### src/rtl/icache_fetch_resp.sv
// Direct-mapped instruction cache front end for the fetch stage.
//
// A fetch address is looked up every cycle; a hit returns the stored word
// combinationally with STALL_2IF low. A miss latches the line address, asks
// the backing memory for the line (REQ), writes the returned beats in
// ascending word order (FILL), spends one settle cycle (DONE) and goes back
// to IDLE, where the current fetch address is looked up again.
//
// Ports:
//   CLK, RESET             clock and synchronous active-high reset
//   Instr_address_fIF      fetch address
//   Flush                  invalidate every line
//   Instr1_2IF, STALL_2IF  hit data (0 when not hitting) and fetch freeze
//   Mem_req_valid/addr     line-fill request, handshaked by Mem_req_ready
//   Mem_rvalid, Mem_rdata  fill beats
//   Hit_count, Miss_count  wrapping event counters
module icache_fetch_resp #(
  parameter int unsigned LINES = 16,
  parameter int unsigned WORDS = 4
) (
  input  logic        CLK,
  input  logic        RESET,
  input  logic [31:0] Instr_address_fIF,
  input  logic        Flush,
  output logic [31:0] Instr1_2IF,
  output logic        STALL_2IF,
  output logic        Mem_req_valid,
  output logic [31:0] Mem_req_addr,
  input  logic        Mem_req_ready,
  input  logic        Mem_rvalid,
  input  logic [31:0] Mem_rdata,
  output logic [31:0] Hit_count,
  output logic [31:0] Miss_count
);

  localparam int unsigned WordBits  = $clog2(WORDS);
  localparam int unsigned IndexBits = $clog2(LINES);
  localparam int unsigned IdxLsb    = 2 + WordBits;
  localparam int unsigned TagLsb    = IdxLsb + IndexBits;
  localparam int unsigned TagBits   = 32 - TagLsb;

  typedef enum logic [1:0] {StIdle, StReq, StFill, StDone} state_e;

  state_e               state_q;
  logic [LINES-1:0]     valid_q;
  logic [TagBits-1:0]   tag_q  [LINES];
  logic [31:0]          data_q [LINES][WORDS];
  logic [WordBits-1:0]  beat_q;
  logic                 flushed_q;
  logic                 req_valid_q;
  logic [31:0]          req_addr_q;
  logic [31:0]          hit_cnt_q;
  logic [31:0]          miss_cnt_q;

  logic [WordBits-1:0]  addr_word;
  logic [IndexBits-1:0] addr_idx;
  logic [TagBits-1:0]   addr_tag;
  logic [IndexBits-1:0] fill_idx;
  logic [TagBits-1:0]   fill_tag;
  logic                 beat_last;
  logic                 fill_we;
  logic                 hit;
  logic                 unused_addr_bits;

  assign addr_word = Instr_address_fIF[IdxLsb-1:2];
  assign addr_idx  = Instr_address_fIF[TagLsb-1:IdxLsb];
  assign addr_tag  = Instr_address_fIF[31:TagLsb];

  // The latched request address doubles as the fill target.
  assign fill_idx  = req_addr_q[TagLsb-1:IdxLsb];
  assign fill_tag  = req_addr_q[31:TagLsb];
  assign beat_last = (beat_q == WordBits'(WORDS - 1));
  assign fill_we   = !RESET && (state_q == StFill) && Mem_rvalid;

  // Byte offset and the zeroed low bits of the line address carry no information.
  assign unused_addr_bits = ^{Instr_address_fIF[1:0], req_addr_q[IdxLsb-1:0]};

  assign hit = (state_q == StIdle) && valid_q[addr_idx] && (tag_q[addr_idx] == addr_tag) &&
               !Flush;

  assign Instr1_2IF    = hit ? data_q[addr_idx][addr_word] : 32'h0;
  assign STALL_2IF     = !hit;
  assign Mem_req_valid = req_valid_q;
  assign Mem_req_addr  = req_addr_q;
  assign Hit_count     = hit_cnt_q;
  assign Miss_count    = miss_cnt_q;

  // Data and tag arrays carry no reset; a line is only trusted once its valid bit is set.
  always_ff @(posedge CLK) begin
    if (fill_we) begin
      data_q[fill_idx][beat_q] <= Mem_rdata;
      if (beat_last) begin
        tag_q[fill_idx] <= fill_tag;
      end
    end
  end

  always_ff @(posedge CLK) begin
    if (RESET) begin
      state_q     <= StIdle;
      valid_q     <= '0;
      beat_q      <= '0;
      flushed_q   <= 1'b0;
      req_valid_q <= 1'b0;
      req_addr_q  <= '0;
      hit_cnt_q   <= '0;
      miss_cnt_q  <= '0;
    end else begin
      if (Flush) begin
        valid_q <= '0;
      end
      unique case (state_q)
        StIdle: begin
          if (hit) begin
            hit_cnt_q <= hit_cnt_q + 32'd1;
          end else if (!Flush) begin
            req_addr_q  <= {addr_tag, addr_idx, {IdxLsb{1'b0}}};
            miss_cnt_q  <= miss_cnt_q + 32'd1;
            req_valid_q <= 1'b1;
            flushed_q   <= 1'b0;
            state_q     <= StReq;
          end
        end
        StReq: begin
          if (Flush) begin
            flushed_q <= 1'b1;
          end
          if (Mem_req_ready) begin
            req_valid_q <= 1'b0;
            beat_q      <= '0;
            state_q     <= StFill;
          end
        end
        StFill: begin
          if (Flush) begin
            flushed_q <= 1'b1;
          end
          if (Mem_rvalid) begin
            beat_q <= beat_q + 1'b1;
            if (beat_last) begin
              // A flush at any point of this miss keeps the line invalid.
              if (!Flush && !flushed_q) begin
                valid_q[fill_idx] <= 1'b1;
              end
              state_q <= StDone;
            end
          end
        end
        StDone: begin
          state_q <= StIdle;
        end
        default: begin
          state_q <= StIdle;
        end
      endcase
    end
  end

endmodule

### config.mk
export PLATFORM = ihp-sg13g2
export DESIGN_NAME = icache_fetch_resp
export DESIGN_NICKNAME = d
export VERILOG_FILES = /design/src/rtl/icache_fetch_resp.sv
export SDC_FILE = /design/constraint.sdc
export NUM_CORES = 2
export LEC_CHECK = 0
export BUFFER_PORTS_ARGS = -buffer_cell sg13g2_buf_1
export CAP_MARGIN = 10
export CORE_ASPECT_RATIO = 1.25
export CORE_UTILIZATION = 43
export CTS_CLUSTER_SIZE = 8
export DETAILED_ROUTE_END_ITERATION = 6
export HOLD_SLACK_MARGIN = 0.05
export PLACE_DENSITY = 0.69
export REMOVE_ABC_BUFFERS = 1
export SLEW_MARGIN = 15
export SYNTH_ARGS = -nofsm -noshare
export SYNTH_HDL_FRONTEND = slang
export SYNTH_SLANG_ARGS = --single-unit
### constraint.sdc
create_clock -name CLK -period 2.5 [get_ports CLK]
set_input_delay 0.25 -clock CLK [delete_from_list [all_inputs] [get_ports CLK]]
set_output_delay 0.25 -clock CLK [all_outputs]
set_load 0.01 [all_outputs]
==> metrics.yaml <==
detailed_routing:
  vias: 70800
  wl_metal2_um: 255000
  dr.pass1.iters: 5
  route.detailed.drc: 0
  ant_nets: 0
  via_per_inst: 6.26
  initialDrtViolationCount: 3733
  metal4_length_um: 9010
  detail_route.wl_per_cell_um: 40.9
  dr_wl_metal3_um: 199000
  routed_wirelength_um: 463000
clock_network:
  cts_root_buffer: "buf_16"
  clkSlewWorstSetupHoldPaths_ns: 0.02
  cts_num_sinks: 2546
  cts_buffer_depth: 4
  htreeDepth: 6
  cts_tree: "built"
  numCtsBuffers: 392
  insertion_delay_ns: 0.45
timing:
  hold_slack_ns: 0.206
  min_period_ns: 2.78
  fin_crit_sh_pct: 111
  worst_slack_ns: -0.284
  finalClockSkew_ns: 0.0159
  max_slew_margin_pct: 75.5
  worst_pin_slew_ns: 0.613
  rsz0062_at_grt: "yes"
  fmax_mhz: 359
  hold_violations: 0
  setup_violations: 33
  tns_ns: -6.79
  drv_fanout: 0
  maxSlewViolCount: 0
finish:
  fin_area_um2: 260000
  nFillCells: 25300
  multi_input_area_um2: 82400
  seq_area_um2: 125000
  final_util_pct: 52.0
  fin_nets: 11400
  drive_above_1_share_pct: 8.89
  synthToLayoutAreaGrowth_pct: 20.6
  final_cells: 11300
setup_path:
  worstSetupStartpointType: "input port"
  worstSetupPathType: "input port to output pin"
  path_common_cell: "buf_2"
  crit_arrival_ns: 2.53
  r2r_cells: 17
  cp_slowest_cell: "buf_1"
  rr_startpoint: "tag_q[4][21]"
  crit_path_end_kind: "output pin"
  crit_fanout: 8
  r2r_end: "Miss_count[21]"
  r2r_setup_slack_ns: 0.15
  cp.required_ns: 2.25
  worstPathCellList: "buf_1 > buf_8 > buf_2 > buf_8 > buf_8 > buf_2 > buf_1 > mux4_1 > mux4_1 > nand2_1 > a21oi_1 > buf_2 > a21oi_1 > nor2_2 > buf_2"
  critPathMaxStageDelay_ns: 0.39
floorplan:
  num_rows: 209
  die_h_um: 827
  die-width_um: 669
  num_tap_cells: 0
  design.die.area_um2: 553000
  pin_count: 199
  initial_utilization_pct: 43.1
  coreArea_um2: 500000
power_and_ir_drop:
  leakage_nw: 16900
  peakVddDrop_mv: 10.4
  power_mw: 95.7
  power_per_cell_area_nw_per_um2: 368
yosys:
  synth_ff_type: "dfrbpq_1"
  synth_area_um2: 216000
  syn_avg_cell_area_um2: 28.3
  syn_inst: 7624
  synth_top_area_cell: "dfrbpq_1"
  synth_top_area_share_pct: 57.8
  synth.area.top_cells: "dfrbpq_1 (58%), mux2_1 (22%), mux4_1 (13%)"
  ys_types: 38
  ys_seq_area_share_pct: 57.8
  ys_warn_count: 1
  synth_seq_cells: 2546
global_routing:
  grt_pass1_wl_um: 663000
  grt_usage_pct: 10.4
  grt_remaining_overflow: 0
  grt_max_degree: 9
  antenna_found_initial: 8
  grt_pass1_vias: 76500
job:
  drv_cap: 0
run_status:
  outcome: "finished with violations"
  violations: "negative setup slack"
hold_path:
  worstHoldStart: "Mem_rdata[15]"
  hold_path.class: "input port to register"
  min_path_cells: 2
  min_to: "data_q[14][79]"
place:
  io_buffers: 192
  dp_cells: 10800
  place_ws_ns: -0.749
  place_area_um2: 241000
  dpl.hpwl_um: 350000
  place_congestion: 0.455
[critical path, delay by kind of cell]
| family | cells | cell delay, ns |
|---|---|---|
| compound gates | 2 | 0.24 |
| buf+inv | 9 | 1.32 |
| mux | 2 | 0.57 |
| simple gates | 2 | 0.11 |
[per-layer routing]
metal   GRT usage [%]  share of wire, %
Metal2           26.1                55
Metal3           16.3                43
Metal4          0.123               1.9
Metal5              0             0.023
[layout make-up]
class                   count  area share [%]
diodes                      1         0.00209
clock buffers             394            6.87
inverters                  26          0.0572
multi-input cells        4101            31.7
flip-flops and latches   2546            47.9
tie cells                2550            7.11
repair buffers           1687            6.34
[cells in the final DEF, fill, tap and decap left out, types with 54 or more instances in the layout]
cell type / Yosys / routed
a21oi_1: 87 / 85
buf_1: 575 / 1095
buf_16: 13 / 414
buf_2: 310 / 298
buf_4: 19 / 134
buf_8: 32 / 96
dfrbpq_1: 2546 / 2545
mux2_1: 2593 / 2593
mux4_1: 734 / 734
nand2_1: 131 / 129
nand3_1: 65 / 65
nor2_1: 110 / 88
nor2b_1: 55 / 54
o21ai_1: 68 / 68
tiehi: 1 / 2546
[registers in the layout, indices dropped and copies added, names as in the netlist]
register,flops
Hit_count,32
Mem_req_addr,28
Mem_req_valid,1
Miss_count,32
beat_q,2
data_q,2048
flushed_q,1
state_q,2
tag_q,384
valid_q,16
[report_power, final]
group / total, mW / switching [mW] / internal, mW
clock network: 35.1 / 12.2 / 22.9
logic: 4.22 / 2.09 / 2.13
registers: 56.3 / 0.262 / 56.1
[logic make-up after synthesis]
group | Yosys count | share of synthesized area (%)
multiplexers | 3327 | 34.8
XOR/XNOR | 38 | 0.256
AO/OA/AOI/OAI | 183 | 0.805
AND/OR/NAND/NOR | 553 | 2.33
other | 2 | 0.00673
buffers and inverters | 975 | 4.05
flip-flops | 2546 | 57.8
[synth_stat cells (32+ instances only)]
library cell,instances
mux4_1,734
buf_8,32
a21oi_1,87
buf_2,310
o21ai_1,68
buf_1,575
dfrbpq_1,2546
nor2b_1,55
mux2_1,2593
nand2_1,131
nand3_1,65
nor2_1,110
[worst max-delay path by stage]
| stage | end | slack (ns) | start |
|---|---|---|---|
| final | Instr1_2IF[4] | -0.28 | Instr_address_fIF[6] |
| after global routing | Instr1_2IF[19] | -0.56 | tag_q[3][20] |
| after CTS | Instr1_2IF[16] | -0.40 | tag_q[12][21] |
| after detailed placement | Instr1_2IF[15] | -0.75 | Instr_address_fIF[7] |
| after global placement | Instr1_2IF[15] | -0.73 | Instr_address_fIF[7] |
| after floorplan | data_q[15][0] | -2.19 | state_q[0] |
[timing repair]
item                                    CTS  global route
cloned                                    0             0
endpoints found under the setup margin   60            92
setup buffers                            20             7
endpoints found under the hold margin    99             4
resized for setup                        86            21
pin swaps                                19             7
hold buffers                             43             1
No activity file was read; power rests on OpenSTA's default activity.
